`config.mk`:
```
export PLATFORM = asap7
export DESIGN_NAME = seg_scan_history
export DESIGN_NICKNAME = d
export VERILOG_FILES = /design/src/rtl/seg_pkg.sv /design/src/rtl/hex_seg_decode.sv /design/src/rtl/seg_scan_history.sv
export SDC_FILE = /design/constraint.sdc
export NUM_CORES = 1
export LEC_CHECK = 0
export ABC_AREA = 0
export BUFFER_PORTS_ARGS = -buffer_cell BUFx2_ASAP7_75t_R
export CORE_MARGIN = 2.5
export CORE_UTILIZATION = 60
export CORNER = TC
export CTS_BUF_LIST = BUFx4_ASAP7_75t_R BUFx8_ASAP7_75t_R
export DETAILED_ROUTE_END_ITERATION = 10
export GPL_ROUTABILITY_DRIVEN = 0
export PLACE_DENSITY_LB_ADDON = 0.25
export SYNTH_ARGS = -nofsm -noshare
export SYNTH_HDL_FRONTEND = slang
export SYNTH_SLANG_ARGS = --single-unit
```
`constraint.sdc`:
```
# times in ps, capacitances in fF
create_clock -name clk -period 330 [get_ports clk]
set_input_delay 33 -clock clk [delete_from_list [all_inputs] [get_ports clk]]
set_output_delay 33 -clock clk [all_outputs]
set_load 1 [all_outputs]
```
`src/rtl/seg_pkg.sv`:
```
// Shared constants for the seven-segment scan display: hex glyph table,
// blank segment pattern and the all-anodes-off value.
package seg_pkg;

  localparam int NUM_DIGITS = 4;

  localparam logic [6:0] SEG_BLANK = 7'b1111111;
  localparam logic [3:0] AN_OFF    = 4'b1111;

  // Active-low g..a glyphs; the leftmost entry is index 15 (F), the rightmost is index 0.
  localparam logic [15:0][6:0] GLYPH_TAB = {
    7'b0001110, 7'b0000110, 7'b0100001, 7'b1000110,
    7'b0000011, 7'b0001000, 7'b0010000, 7'b0000000,
    7'b1111000, 7'b0000010, 7'b0010010, 7'b0011001,
    7'b0110000, 7'b0100100, 7'b1111001, 7'b1000000
  };

endpackage

```
`src/rtl/hex_seg_decode.sv`:
```
// Combinational hex nibble to active-low seven-segment glyph decoder.
module hex_seg_decode
  import seg_pkg::*;
(
  input  logic [3:0] nibble,
  output logic [6:0] seg
);

  assign seg = GLYPH_TAB[nibble];

endmodule

```
`src/rtl/seg_scan_history.sv`:
```
// Four-deep pop history shown on a multiplexed 4-digit seven-segment display.
// Optional macro SEG_BLANK_INVALID_EN blanks digits whose history slot is not yet valid.
module seg_scan_history
  import seg_pkg::*;
#(
  parameter int SCAN_DIV = 50000
) (
  input  logic       clk,
  input  logic       reset,
  input  logic       pop_strobe,
  input  logic       empty,
  input  logic [3:0] data_in,
  output logic [6:0] Sout,
  output logic [3:0] An,
  output logic [3:0] pop_cnt
);

  localparam int CNT_W = 16;

  logic [CNT_W-1:0] scan_cnt;
  logic [1:0]       digit_idx;
  logic [3:0][3:0]  hist;
  logic [3:0]       slot_vld;
  logic [3:0]       pop_cnt_q;
  logic             pop_ok;
  logic             scan_wrap;

  logic [6:0]       glyph_p0;
  logic [6:0]       disp_seg_p0;
  logic [6:0]       sout_p1;
  logic [3:0]       an_p1;

  assign pop_ok    = pop_strobe & ~empty;
  assign scan_wrap = (scan_cnt == CNT_W'(SCAN_DIV - 1));

  // Stage p0: select the slot for the current digit and decode it
  hex_seg_decode u_hex_seg_decode (
    .nibble (hist[digit_idx]),
    .seg    (glyph_p0)
  );

`ifdef SEG_BLANK_INVALID_EN
  always_comb begin
    disp_seg_p0 = glyph_p0;
    if (!slot_vld[digit_idx]) disp_seg_p0 = SEG_BLANK;
  end
`else
  logic vld_unused;
  assign vld_unused  = ^slot_vld;
  assign disp_seg_p0 = glyph_p0;
`endif

  always_ff @(posedge clk) begin
    if (reset) begin
      scan_cnt  <= '0;
      digit_idx <= '0;
      hist      <= '0;
      slot_vld  <= '0;
      pop_cnt_q <= '0;
      sout_p1   <= SEG_BLANK;
      an_p1     <= AN_OFF;
    end else begin
      if (scan_wrap) begin
        scan_cnt  <= '0;
        digit_idx <= digit_idx + 2'd1;
      end else begin
        scan_cnt  <= scan_cnt + 1'b1;
      end

      if (pop_ok) begin
        hist     <= {hist[2:0], data_in};
        slot_vld <= {slot_vld[2:0], 1'b1};
        if (pop_cnt_q != 4'hF) pop_cnt_q <= pop_cnt_q + 4'd1;
      end

      // Stage p1: registered display outputs, one cycle behind index/history
      sout_p1 <= disp_seg_p0;
      an_p1   <= ~(4'b0001 << digit_idx);
    end
  end

  assign Sout    = sout_p1;
  assign An      = an_p1;
  assign pop_cnt = pop_cnt_q;

endmodule

```
### After elaboration in Yosys (flattened, before gate mapping)

Memories as Yosys holds them, arrays and structs flattened. A register that Yosys moved wholly into a read port is not among the register bits.
Index checks and enable logic that the tools add are counted.

| cells by class | value |
|---|---|
| muxes and demuxes | 2 |
| order comparisons | 1 |
| reduce and logical (&&, ||, !) cells | 2 |
| bitwise operators | 3 |
| equal/unequal tests | 2 |
| $add $sub $neg | 3 |
| shift-type cells | 1 |

Operator list:

| kind | count |
|---|---|
| 16-bit by 1-bit adder with 16-bit output, second input constant | 1 |
| 16-bit == test, second input constant | 1 |
| 4-bit binary-select mux with 2-bit select | 1 |
| 4-bit by 1-bit adder with 4-bit output, second input constant | 1 |
| 4-bit two-way mux | 1 |
| 4-bit != test, second input constant | 1 |
| 4-bit NOT | 1 |
| 1-bit by 2-bit << shifter with 4-bit output, first input constant | 1 |
| 2-bit by 3-bit less-than comparator with 1-bit output, second input constant | 1 |
| 2-bit by 1-bit adder with 2-bit output, second input constant | 1 |
| 2-bit AND reduction | 1 |
| 2-bit OR reduction | 1 |
| 1-bit AND | 1 |
| 1-bit NOT | 1 |

| storage, ports and cells | value |
|---|---|
| input port bits | 8 |
| memories kept | 1 |
| word-level logic and storage cells | 23 |
| bits in registers | 42 |
| ROM bits | 112 |

Memory list:

| name | words | width | read ports | clocked after Yosys merged registers in | wr ports | line | source |
|---|---|---|---|---|---|---|---|
| (no name shown) | 16 | 7 | 1 | 1 | 0 | hex_seg_decode.sv:9 | `assign seg = GLYPH_TAB[nibble];` |

### Depth between registers and ports, before layout

Gate-level depths: netlist of run 1.

| depth | value |
|---|---|
| depth in word-level cells | 3 |
| depth in mapped cells | 6 |

### By module

Synthesis of run 1 repeated with hierarchy kept, for this count alone.

| second synthesis, totals | value |
|---|---|
| cell total of the unflattened synthesis | 275 |
| area, all modules | 34.380 µm² |

By module, submodules not included:

| module | area each (µm²) | times used | sequential area each (µm²) | cells each |
|---|---|---|---|---|
| seg_scan_history | 31.230 | 1 | 14.288 | 243 |
| hex_seg_decode | 3.149 | 1 | 0.000 | 32 |

### Worst setup path after synthesis of run 1

OpenSTA, ideal clock, no wires.

| timing | value |
|---|---|
| path kind | reg-to-reg |
| start | register scan_cnt[0] |
| end | register scan_cnt[13] |
| period minus slack after synthesis | 287.9 ps |
| setup slack | 42.1 ps |
| buffers on the path | 0 |
| arrival | 270.5 ps |
| stages on the path, launching flop included | 6 |
| library setup time | 17.5 ps |
| path through | DFFHQNx1 > OR5x1 > OR4x1 > OR3x1 > XOR2x2 > AND2x2 |

| between the ends | value |
|---|---|
| word-level cells in the longest chain between the ends | 2 |
| elaborated cells between the ends (all ways) | 3 |

RTL lines:

| what | line | source |
|---|---|---|
| start, declared | seg_scan_history.sv:20 | `logic [CNT_W-1:0] scan_cnt;` |
| start signal, assigned | seg_scan_history.sv:67 | `scan_cnt <= scan_cnt + 1'b1;` |
| branches (longest 2 deep; another with 16-bit by 1-bit adder with 16-bit output) | n/a |  |

Parallel ways; which one is timed is not known.
A chain may end at the register's enable or synchronous reset.

### Final worst setup path of run 1

| timing | value |
|---|---|
| start | register scan_cnt[2] |
| end | register scan_cnt[13] |

Same word-level chain as after synthesis.

==> summary.md, run 1 <==
| Metric | Value |
|---|---|
| Number of maximum-capacitance constraint violations | 0 |
| Clock latency reported for the late side of the worst-skew pair | 59 ps |
| Clock Pin Slew Worst Setup and Hold Paths | 29 ps |
| Via density | 6.63 |
| Shortest clock period the worst path allows after layout | 298 ps |
| Iteration count of the initial detailed-routing pass | 3 |
| R2R depth | 5 |
| Total Routing Usage GR | 4.33% |
| Data arrival, critical path | 348 ps |
| WS Path Type | register to register |
| Proportion of synthesized flip-flops having asynchronous set or reset | 0% |
| List of most frequent post-synthesis cells | DFFHQNx1, INVx1, OA211x2, NAND2x1, AO21x1 |
| Maximum number of pins on one net before global-route repair | 23 |
| Global-route wire length before repair | 882 µm |
| Proportion of layout cells with a drive suffix above 1 | 34.4% |
| Switching share of total power | 26.2% |
| H-tree level count | 2 |
| Buffer count from post-CTS setup fixing | 0 |
| Remaining design rule violation count | 0 |
| Hold Path Depth | 2 |
| Routed via count | 2246 |
| Flop and latch count out of synthesis | 49 |
| Leading register cell type out of synthesis | DFFHQNx1 |
| Worst setup slack for register-to-register paths | 32 ps |
| Deepest clock path buffer count | 2 |
| Horizontal extent of the die | 12.5 µm |
| Slew margin rel. | 60.8% |
| VDD IR max | 2080 µV |
| Initial cell density of the core | 62.5% |
| Launch point of the worst reg-to-reg path | scan_cnt[2] |
| Layout overhead on the synthesized area | 11.7% |
| Register Area | 14.3 µm² |
| Final setup slack of the worst path | 31.9 ps |
| Die extent in y | 12.5 µm |
| Cell leakage power | 32.5 nW |
| FF-to-FF End | scan_cnt[13] |
| Final Setup Violations | 0 |
| Worst-margin pin slew | 125 ps |
| Maximum clock rate | 3350 MHz |
| Register area share after synthesis | 42.1% |
| Area of the multi-input gates | 17.2 µm² |
| Required time of the worst setup path | 380 ps |
| Number of global-route vias before repair | 2029 |
| Final net count | 292 |
| Total power per unit cell area | 8530 nW/µm² |
| Outcome | finished clean |
| Overflow left after global routing | 0 |
| Largest area contributor in the synthesized netlist | DFFHQNx1 |
| End of the worst hold path | pop_cnt[3] |
| TritonCTS clock tree | built |
| Portion of synthesized cell area occupied by the leading cell type | 42.1% |
| Setup TNS | 0 ps |
| Crit Path Max Fanout | 5 |
| Number of hold violations in the final report | 0 |
| Rows | 27 |
| Hold Path Origin | reset |
| Portion of total power attributed to sequential cells | 57.8% |
| N_diodes | 0 |
| Worst-case setup slack after placement | 30.1 ps |
| Clock skew after layout | 3.81 ps |
| Worst Hold Class | input port to register |
| Post-Syn Instances | 256 |
| Number of routed nets with antenna violations | 0 |
| Avg Cell Area, Syn | 0.133 µm² |
| Routed wirelength normalized by instance count | 1.58 µm |
| Die area | 157 µm² |
| DRT iter0 DRCs | 132 |
| Clk sink count | 49 |
| Root cell of the clock tree | BUFx4 |
| Inserted Clock Buffers | 5 |
| Final HPWL from detailed placement | 401 µm |
| Fraction of the cycle the final worst path needs | 90.3% |
| Net count after synthesis | 264 |
| Critical path endpoint category | register |
| Fill count | 296 |
| I/O pin cnt | 23 |
| Count of pins over their slew limit | 0 |
| Number of warnings printed during yosys synthesis | 1 |
| Most area-consuming cells after synthesis | DFFHQNx1, OA211x2, NAND2x1 |
| Placeable core area | 54.3 µm² |
| Cell with the most instances after synthesis | DFFHQNx1 |
| Clk pwr share | 28.5% |
| Netlist area before placement | 33.9 µm² |
| Worst Setup Start Kind | register |
| Unrepaired setup endpoints after global routing | false |
| Port buffer count | 22 |
| Comb power frac | 13.7% |
| Cell internal pwr | 0.238 mW |
| Total detailed-routing wirelength | 537 µm |
| Netlist cell types | 28 |
| Switching power total | 0.0848 mW |
==> cell usage in the layout, fill, tap and decap left out, drive strengths merged <==
cell type,synthesis,final
DFFHQN,49,49
INV,37,40
BUF,11,37
OA211,26,26
NAND2,20,20
AO21,19,19
AND3,17,17
AND2,14,14
OR3,10,10
AOI211,7,7
OR4,7,7
NOR2,6,6
AO211,5,5
OR2,5,5
AO221,4,4
AND4,4,4
OAI21,3,3
XNOR2,3,3
OR5,2,2
XOR2,2,2
AO22,1,1
MAJ,1,1
OA222,1,1
AND5,1,1
OA21,1,1
==> kinds of logic after synthesis <==
group,Yosys count,synth area share [%]
and+or+nand+nor,86,23.1
AOI/OAI and AO/OA,67,24.8
adders and majority gates,1,0.387
buffers and inverters,48,7.18
xor gates and xnor gates,5,2.41
DFF,49,42.1
==> layout make-up <==
class | count | area share (%)
Tap cell | 54 | 4.16
Multi-Input combinational cell | 159 | 45.4
Inverter | 37 | 4.31
Timing Repair Buffer | 32 | 6.39
Clock inverter | 3 | 0.693
Clock buffer | 5 | 1.35
Sequential cell | 49 | 37.7
==> power by group through the flow <==
stage / registers, mW / logic (mW) / clock network (mW)
6_report: 0.187 / 0.0442 / 0.0921
5_1_grt: 0.187 / 0.0470 / 0.0996
4_1_cts: 0.187 / 0.0438 / 0.0937
3_5_place_dp: 0.195 / 0.0437 / 0
3_3_place_gp: 0.194 / 0.0431 / 0
2_1_floorplan: 0.195 / 0.0343 / 0
==> metrics by stage <==
stage | hold slack (ps) | cells | instance area [µm²] | util [%] | total power, mW
2_1_floorplan | 42.6 | 256 | 33.9 | - | 0.229
3_3_place_gp | 66.5 | 327 | 36.8 | 67.8 | 0.237
4_1_cts | 1.04 | 335 | 37.6 | 69.2 | 0.325
6_report | 9.33 | 339 | 37.9 | 69.8 | 0.323
5_1_grt | 10.5 | 339 | 37.9 | 69.8 | 0.334
3_5_place_dp | 68.1 | 327 | 36.8 | 67.8 | 0.238
==> state kept, by name (all words and copies together), names as in the netlist <==
signal	count
digit_idx	2
Sout	7
An	4
hist	16
scan_cnt	16
pop_cnt	4
==> layer usage <==
layer / wire, µm / up-vias / track usage [%]
M7: 0 / - / 0
M6: 0 / 0 / 0
M2: 230 / 1198 / 9.78
M3: 238 / 80 / 7.76
M5: 23 / 0 / 1.75
M1: - / 950 / -
M4: 44 / 18 / 1.89
==> what timing repair did <==
action                    4_1_cts  5_1_grt
hold buffers                    0        4
resized for setup               0        0
hold endpoints to repair        0        4
==> worst max-delay path: stages, from the launching register on <==
cell and delay [ps]:
DFFHQNx1 67, OR5x1 64, OR4x1 56, OR3x1 44, XOR2x2 38, AND2x2 19
==> how the worst max path moves through the flow <==
stage	from	end	slack (ps)	cells past startpoint
6_report	scan_cnt[2]	scan_cnt[13]	32	5
5_1_grt	scan_cnt[2]	scan_cnt[13]	25	5
4_1_cts	scan_cnt[2]	scan_cnt[13]	33	5
3_5_place_dp	scan_cnt[2]	scan_cnt[13]	30	5
3_3_place_gp	scan_cnt[2]	scan_cnt[13]	35	5
2_1_floorplan	scan_cnt[0]	scan_cnt[13]	42	5
Power figures use the tool's default switching activity.
==> run 2: changes to the inputs <==
--- a/config.mk
+++ b/config.mk
@@ -16,4 +16,6 @@
 export PLACE_DENSITY_LB_ADDON = 0.25
 export SYNTH_ARGS = -nofsm -noshare
 export SYNTH_HDL_FRONTEND = slang
+export SYNTH_HIERARCHICAL = 1
+export SYNTH_MINIMUM_KEEP_SIZE = 0
 export SYNTH_SLANG_ARGS = --single-unit
==> run 2 against run 1 <==
- register-to-register slack about the same
- critical path depth rose by 4
- worst setup slack improved by 0.85 ps
- worst hold slack lost 8.6 ps
- clock skew shrank 0.41 ps
- non-clock buffer count shrank 2
- cell count increased by 3.2%
- combinational power increased by 1%
- sequential share of layout area increased by 0.48 points
- final area fell by 1.3%
- total power down 2.3%
- highest routed layer unchanged
==> summary.md, run 2 <==
| Metric | Value |
|---|---|
| Root cell of the clock tree | BUFx4 |
| M3 track demand over resource | 7.11% (-0.65 points) |
| Number of global-route vias before repair | 2033 (+0.20%) |
| Maximum number of pins on one net before global-route repair | 22 (-4.3%) |
| Worst Setup Start Kind | register |
| Inserted Clock Buffers | 5 (unchanged) |
| TritonCTS clock tree | built |
| Synthesized-area fraction occupied by ao, oa, aoi and oai cells | 23.0% (-1.9 points) |
| Post-synthesis share of cell area spent on xor and xnor gates | 2.33% (-0.074 points) |
| Global-route wire length before repair | 885 µm (+0.34%) |
| Avg Cell Area, Syn | 0.125 µm² (-5.7%) |
| Net count after synthesis | 283 (+7.2%) |
| Number of maximum-capacitance constraint violations | 0 (unchanged) |
| Placeable core area | 54.7 µm² (+0.72%) |
| Remaining design rule violation count | 0 (unchanged) |
| Fraction of M2 tracks used by global routing | 9.88% (+0.097 points) |
| Required time of the worst setup path | 377 ps (-3 ps) |
| Worst-margin pin slew | 82.7 ps (-42.7 ps) |
| Unrepaired setup endpoints after global routing | false |
| Clk sink count | 49 (unchanged) |
| Layer with the highest usage after global routing | M2 |
| Clock latency reported for the late side of the worst-skew pair | 57 ps (about the same) |
| Cell leakage power | 33.6 nW (+3.3%) |
| Deepest clock path buffer count | 2 (unchanged) |
| Buffer count from post-CTS setup fixing | 0 (unchanged) |
| Final HPWL from detailed placement | 402 µm (+0.25%) |
| H-tree level count | 2 (unchanged) |
| Simple-Gate Fraction of Synth Area | 22.5% (-0.60 points) |
| WS Path Type | register to register |
| Hold buffer count at cts | 0 (unchanged) |
| Slowest Stage Delay on Critical Path | 57 ps (-11 ps) |
| Setup TNS | 0 ps (unchanged) |
| Shortest clock period the worst path allows after layout | 297 ps (-0.846 ps) |
| DRT iter0 DRCs | 104 (-21%) |
| Post-CTS sizing | 0 (unchanged) |
| Register area share after synthesis | 41.6% (-0.55 points) |
| Register Area | 14.3 µm² (unchanged) |
| Slew margin rel. | 74.2% (+13 points) |
| Leading register cell type out of synthesis | DFFHQNx1 |
| Proportion of layout cells with a drive suffix above 1 | 33.8% (-0.60 points) |
| Layout overhead on the synthesized area | 8.82% |
| Cell with the most instances after synthesis | DFFHQNx1 |
| Maximum clock rate | 3360 MHz (+0.28%) |
| Flop and latch count out of synthesis | 49 (unchanged) |
| Outcome | finished clean |
| Proportion of synthesized flip-flops having asynchronous set or reset | 0% (unchanged) |
| List of most frequent post-synthesis cells | DFFHQNx1, INVx1, AO21x1, OA211x2 |
| Iteration count of the initial detailed-routing pass | 3 (unchanged) |
| GR M4 Demand/Resource | 1.69% (-0.20 points) |
| Area of the multi-input gates | 16.6 µm² (-3.7%) |
| N_diodes | 0 (unchanged) |
| Critical path endpoint category | register |
| Clock Pin Slew Worst Setup and Hold Paths | 26 ps (-3 ps) |
| Fraction of the cycle the final worst path needs | 90.1% (-0.26 points) |
| Fill count | 306 (+3.4%) |
| Crit Path Max Fanout | 21 (+16) |
| Total detailed-routing wirelength | 525 µm (-2.2%) |
| Final Setup Violations | 0 (unchanged) |
| Power Total | 0.316 mW (-2.3%) |
| Fraction of the mapped netlist area in adder cells | 0.382% (-0.0051 points) |
| Cell with the largest stage delay on the worst path | DFFHQNx1 |
| Combinational family with the most area after synthesis | compound AO/OA/AOI/OAI gates |
| Data arrival, critical path | 344 ps (-4 ps) |
| Routed wirelength normalized by instance count | 1.50 µm (-5.3%) |
| Leading cell type in the layout, fill and taps excluded | DFFHQNx1 |
| Horizontal extent of the die | 12.6 µm (+0.40%) |
| Routed via count | 2262 (+0.71%) |
| Worst Hold Class | input port to register |
| Portion of synthesized cell area occupied by the leading cell type | 41.6% (-0.55 points) |
| Netlist cell types | 32 (+14%) |
| Die extent in y | 12.6 µm (+0.40%) |
| Rows | 27 (unchanged) |
| Initial cell density of the core | 62.8% (+0.38 points) |
| Number of hold violations in the final report | 0 (unchanged) |
| Final net count | 304 (+4.1%) |
| Crit-path cells | BUFx6f -> NAND2x1 -> OA211x2 -> AO21x1 -> INVx2 -> AND2x2 -> AND3x1 -> AO21x1 -> OR2x2 |
| Number of warnings printed during yosys synthesis | 33 (+32) |
| Total Routing Usage GR | 4.03% (-0.30 points) |
| Netlist area before placement | 34.4 µm² (+1.3%) |
| Overflow left after global routing | 0 (unchanged) |
| Most area-consuming cells after synthesis | DFFHQNx1, AO21x1, OA211x2 |
| Post-Syn Instances | 275 (+7.4%) |
| VDD IR max | 2060 µV (-1.2%) |
| Largest area contributor in the synthesized netlist | DFFHQNx1 |
| Top library cells by usage in the layout, fill and taps aside | DFFHQNx1, INVx1, AO21x1 |
| Die area | 158 µm² (+0.80%) |
| Clock skew after layout | 3.40 ps (-0.413 ps) |
| Count of pins over their slew limit | 0 (unchanged) |
| Port buffer count | 22 (unchanged) |
| Number of routed nets with antenna violations | 0 (unchanged) |
| I/O pin cnt | 23 (unchanged) |
| Via density | 6.46 (-2.5%) |
| Most frequent CP cell | AO21x1 |
| Total power per unit cell area | 8440 nW/µm² (-1.1%) |
## run 2: cell count changes after synthesis, moves of 4 or more
cell,delta
AOI211x1,-7
BUFx6f,+5
AO21x1,+15
OAI21x1,+5
OR2x2,+7
AND4x1,-4
NAND2x1,-7
INVx1,+6
AND3x1,-5
AO211x2,-5
## run 2: worst paths after layout
check | from | endpoint | slack, ps | depth (start not counted)
max | digit_idx[0] | Sout[6] | 33 | 9
min | reset | pop_cnt[3] | 0.7 | 2
max reg2reg | digit_idx[0] | Sout[6] | 33 | 9
min reg2reg | pop_cnt[3] | pop_cnt[3] | 62 | 1
## run 2: area by class of cell
type | count | share of cell area (%)
clock inverters | 2 | 0.351
well taps | 54 | 4.21
flip-flops and latches | 49 | 38.2
multi-input cells | 166 | 44.3
inverters | 44 | 5.30
repair buffers | 30 | 6.31
clock buffers | 5 | 1.36
## run 2: cells by family (layout without fill, tap and decap cells)
family | count (synthesis) | after routing
AOI/OAI and AO/OA | 76 | 76
xor gates and xnor gates | 5 | 5
adders and majority gates | 1 | 1
buffers and inverters | 60 | 81
DFF | 49 | 49
and+or+nand+nor | 84 | 84
## run 2: metal layers
metal	up-vias	part of all wire (%)	routed length [µm]
M1	966	-	-
M2	1187	47	245
M3	94	44	232
M4	15	7.0	37
M5	0	1.9	10
M6	0	0	0
M7	-	0	0
## run 2: stage by stage
step | utilization (%) | instance area [µm²] | setup WS [ps] | hold WS (ps) | instances
2_1_floorplan | - | 34.4 | 30.1 | 39.7 | 275
3_3_place_gp | 67.2 | 36.8 | 37.3 | 61.3 | 343
3_5_place_dp | 67.2 | 36.8 | 34.7 | 62.3 | 343
4_1_cts | 68.4 | 37.4 | 33.9 | 0.667 | 350
5_1_grt | 68.4 | 37.4 | 23.4 | 0.695 | 350
6_report | 68.4 | 37.4 | 32.8 | 0.703 | 350
## run 2: critical path, delay by kind of cell (launching register included)
| family | cells | cell delay, ps |
|---|---|---|
| AOI/OAI and AO/OA | 3 | 92 |
| buffers and inverters | 2 | 53 |
| DFF | 1 | 57 |
| and+or+nand+nor | 4 | 83 |
## run 2: where the power goes
group | internal (mW) | switching [mW]
Combinational | 0.0242 | 0.0206
Clock | 0.0297 | 0.0536
Sequential | 0.183 | 0.00457
Total | 0.237 | 0.0787
==> run 3: changes to the inputs <==
--- a/config.mk
+++ b/config.mk
@@ -8,7 +8,7 @@
 export ABC_AREA = 0
 export BUFFER_PORTS_ARGS = -buffer_cell BUFx2_ASAP7_75t_R
 export CORE_MARGIN = 2.5
-export CORE_UTILIZATION = 60
+export CORE_UTILIZATION = 40
 export CORNER = TC
 export CTS_BUF_LIST = BUFx4_ASAP7_75t_R BUFx8_ASAP7_75t_R
 export DETAILED_ROUTE_END_ITERATION = 10
@@ -16,6 +16,4 @@
 export PLACE_DENSITY_LB_ADDON = 0.25
 export SYNTH_ARGS = -nofsm -noshare
 export SYNTH_HDL_FRONTEND = slang
-export SYNTH_HIERARCHICAL = 1
-export SYNTH_MINIMUM_KEEP_SIZE = 0
 export SYNTH_SLANG_ARGS = --single-unit
==> run 3 against run 2 <==
- final area increased by 1.7%
- first-iteration DRC count decreased by 38%
- highest routed layer unchanged
- utilization decreased by 22 points
- critical endpoint is now scan_cnt[13]
==> summary.md, run 3 (synthesized netlist as in run 1, its figures left out) <==
| Metric | Value |
|---|---|
| Deepest clock path buffer count | 2 (unchanged) |
| Die area | 202 µm² (+28%) |
| Post-CTS sizing | 0 (unchanged) |
| Worst Hold Class | input port to register |
| Final setup slack of the worst path | 35.1 ps (+2.33 ps) |
| Routed via count | 2155 (-4.7%) |
| Buffer count from post-CTS setup fixing | 0 (unchanged) |
| Number of routed nets with antenna violations | 0 (unchanged) |
| Data arrival, critical path | 345 ps (+2 ps) |
| Leading cell type in the layout, fill and taps excluded | DFFHQNx1 |
| Iteration count of the initial detailed-routing pass | 3 (unchanged) |
| Clock Pin Slew Worst Setup and Hold Paths | 29 ps (+3 ps) |
| Number of hold violations in the final report | 0 (unchanged) |
| Overflow left after global routing | 0 (unchanged) |
| Root cell of the clock tree | BUFx4 |
| Unrepaired setup endpoints after global routing | false |
| End-of-flow core utilization | 46.8% (-22 points) |
| Shortest clock period the worst path allows after layout | 295 ps (-2.33 ps) |
| I/O pin cnt | 23 (unchanged) |
| H-tree level count | 2 (unchanged) |
| Clk sink count | 49 (unchanged) |
| VDD IR max | 2060 µV (about the same) |
| Horizontal extent of the die | 14.2 µm (+13%) |
| Clock skew after layout | 4.79 ps (+1.40 ps) |
| Required time of the worst setup path | 381 ps (+4 ps) |
| TritonCTS clock tree | built |
| Launch point of the worst reg-to-reg path | scan_cnt[2] |
| Rows | 33 (+22%) |
| Maximum number of pins on one net before global-route repair | 23 (+4.5%) |
| Outcome | finished clean |
| Fraction of the cycle the final worst path needs | 89.4% (-0.70 points) |
| Fill count | 408 (+33%) |
| Total power per unit cell area | 8380 nW/µm² (-0.68%) |
| Post-layout instance area | 38.0 µm² (+1.7%) |
| Layout overhead on the synthesized area | 12.1% |
| WS Path Type | register to register |
| Worst Setup Start Kind | register |
| Critical path endpoint category | register |
| Port buffer count | 22 (unchanged) |
| DRT iter0 DRCs | 64 (-38%) |
| FF-to-FF End | scan_cnt[13] |
| Final HPWL from detailed placement | 395 µm (-1.7%) |
| Initial cell density of the core | 41.7% (-21 points) |
| Placed standard-cell area | 37.2 µm² (+1.1%) |
| Worst setup slack for register-to-register paths | 35 ps (+2 ps) |
| Slew margin rel. | 60.1% (-14 points) |
| Placeable core area | 81.3 µm² (+49%) |
| Total Routing Usage GR | 3.34% (-0.69 points) |
| Worst-margin pin slew | 128 ps (+45.1 ps) |
| Clock latency reported for the late side of the worst-skew pair | 59 ps (about the same) |
| N_diodes | 0 (unchanged) |
| R2R depth | 5 (-4) |
| Hold buffer count at cts | 0 (unchanged) |
| Start point of the critical path | scan_cnt[2] |
| Die extent in y | 14.2 µm (+13%) |
| Remaining design rule violation count | 0 (unchanged) |
| Number of global-route vias before repair | 2007 (-1.3%) |
| Crit Path Max Fanout | 5 (-76%) |
| Routed wirelength normalized by instance count | 1.54 µm (+2.6%) |
| Power Total | 0.319 mW (+0.98%) |
| Final Setup Violations | 0 (unchanged) |
| Proportion of layout cells with a drive suffix above 1 | 33.9% (+0.14 points) |
| Inserted Clock Buffers | 5 (unchanged) |
| Final net count | 290 (-4.6%) |
| Setup TNS | 0 ps (unchanged) |
| Count of pins over their slew limit | 0 (unchanged) |
| Worst Setup EP | scan_cnt[13] |
| Maximum clock rate | 3390 MHz (+0.79%) |
| Cell leakage power | 32.2 nW (-3.9%) |
| Via density | 6.17 (-4.5%) |
| Top library cells by usage in the layout, fill and taps aside | DFFHQNx1, INVx1, OA211x2 |
| Worst-case setup slack after placement | 32.5 ps (-2.18 ps) |
| Total detailed-routing wirelength | 537 µm (+2.3%) |
| Global-route wire length before repair | 900 µm (+1.7%) |
| Number of maximum-capacitance constraint violations | 0 (unchanged) |
-- run 3: cell types whose count changed in the layout (fill, tap and decap cells not counted), moves of 6 or more --
cell / delta
NAND2x1: +7
AOI211x1: +7
INVx1: -6
AO21x1: -15
OR2x2: -7
-- run 3: layout make-up --
cell class	instances	area, µm²	area share (%)
Timing Repair Buffer	30	2.27	5.98
Tap cell	66	1.92	5.06
Clock buffer	5	0.510	1.34
Multi-Input combinational cell	159	17.2	45.2
Inverter	37	1.63	4.29
Clock inverter	3	0.204	0.537
Sequential cell	49	14.3	37.6
-- run 3: critical path, cell delays in order, from the launching register on --
cell	delay (ps)
DFFHQNx1	68
OR5x1	64
OR4x1	56
OR3x1	43
XOR2x2	37
AND2x2	19
-- run 3: per-stage QoR --
stage | hold WS (ps) | cells
final | 3.36 | 349
after floorplan | 42.6 | 256
after global placement | 66.8 | 339
after CTS | 1.09 | 347
after detailed placement | 67.9 | 339
after global routing | 0.137 | 349
-- run 3: where the power goes --
| group | internal, mW | total, mW | switching (mW) | leakage, nW |
|---|---|---|---|---|
| Sequential | 0.183 | 0.187 | 0.00402 | 10.9 |
| Combinational | 0.0229 | 0.0436 | 0.0207 | 20.6 |
| Clock | 0.0307 | 0.0882 | 0.0575 | 0.801 |
-- run 3: worst min-delay path by stage --
stage / startpoint / to / slack (ps) / depth (start not counted)
2_1_floorplan: reset / Sout[1] / 43 / 1
6_report: data_in[1] / hist[1] / 3 / 2
5_1_grt: data_in[1] / hist[1] / 0.1 / 2
4_1_cts: data_in[2] / hist[2] / 1 / 2
3_5_place_dp: pop_cnt[0] / pop_cnt[0] / 68 / 1
3_3_place_gp: pop_cnt[0] / pop_cnt[0] / 67 / 1
-- run 3: metal layers --
metal  track usage [%]  vias up  wire length, µm
M5                1.13        0               16
M6                   0        0                0
M1                   -      946                -
M3                5.97       65              236
M2                7.98     1129              249
M7                   0        -                0
M4                1.21       15               34
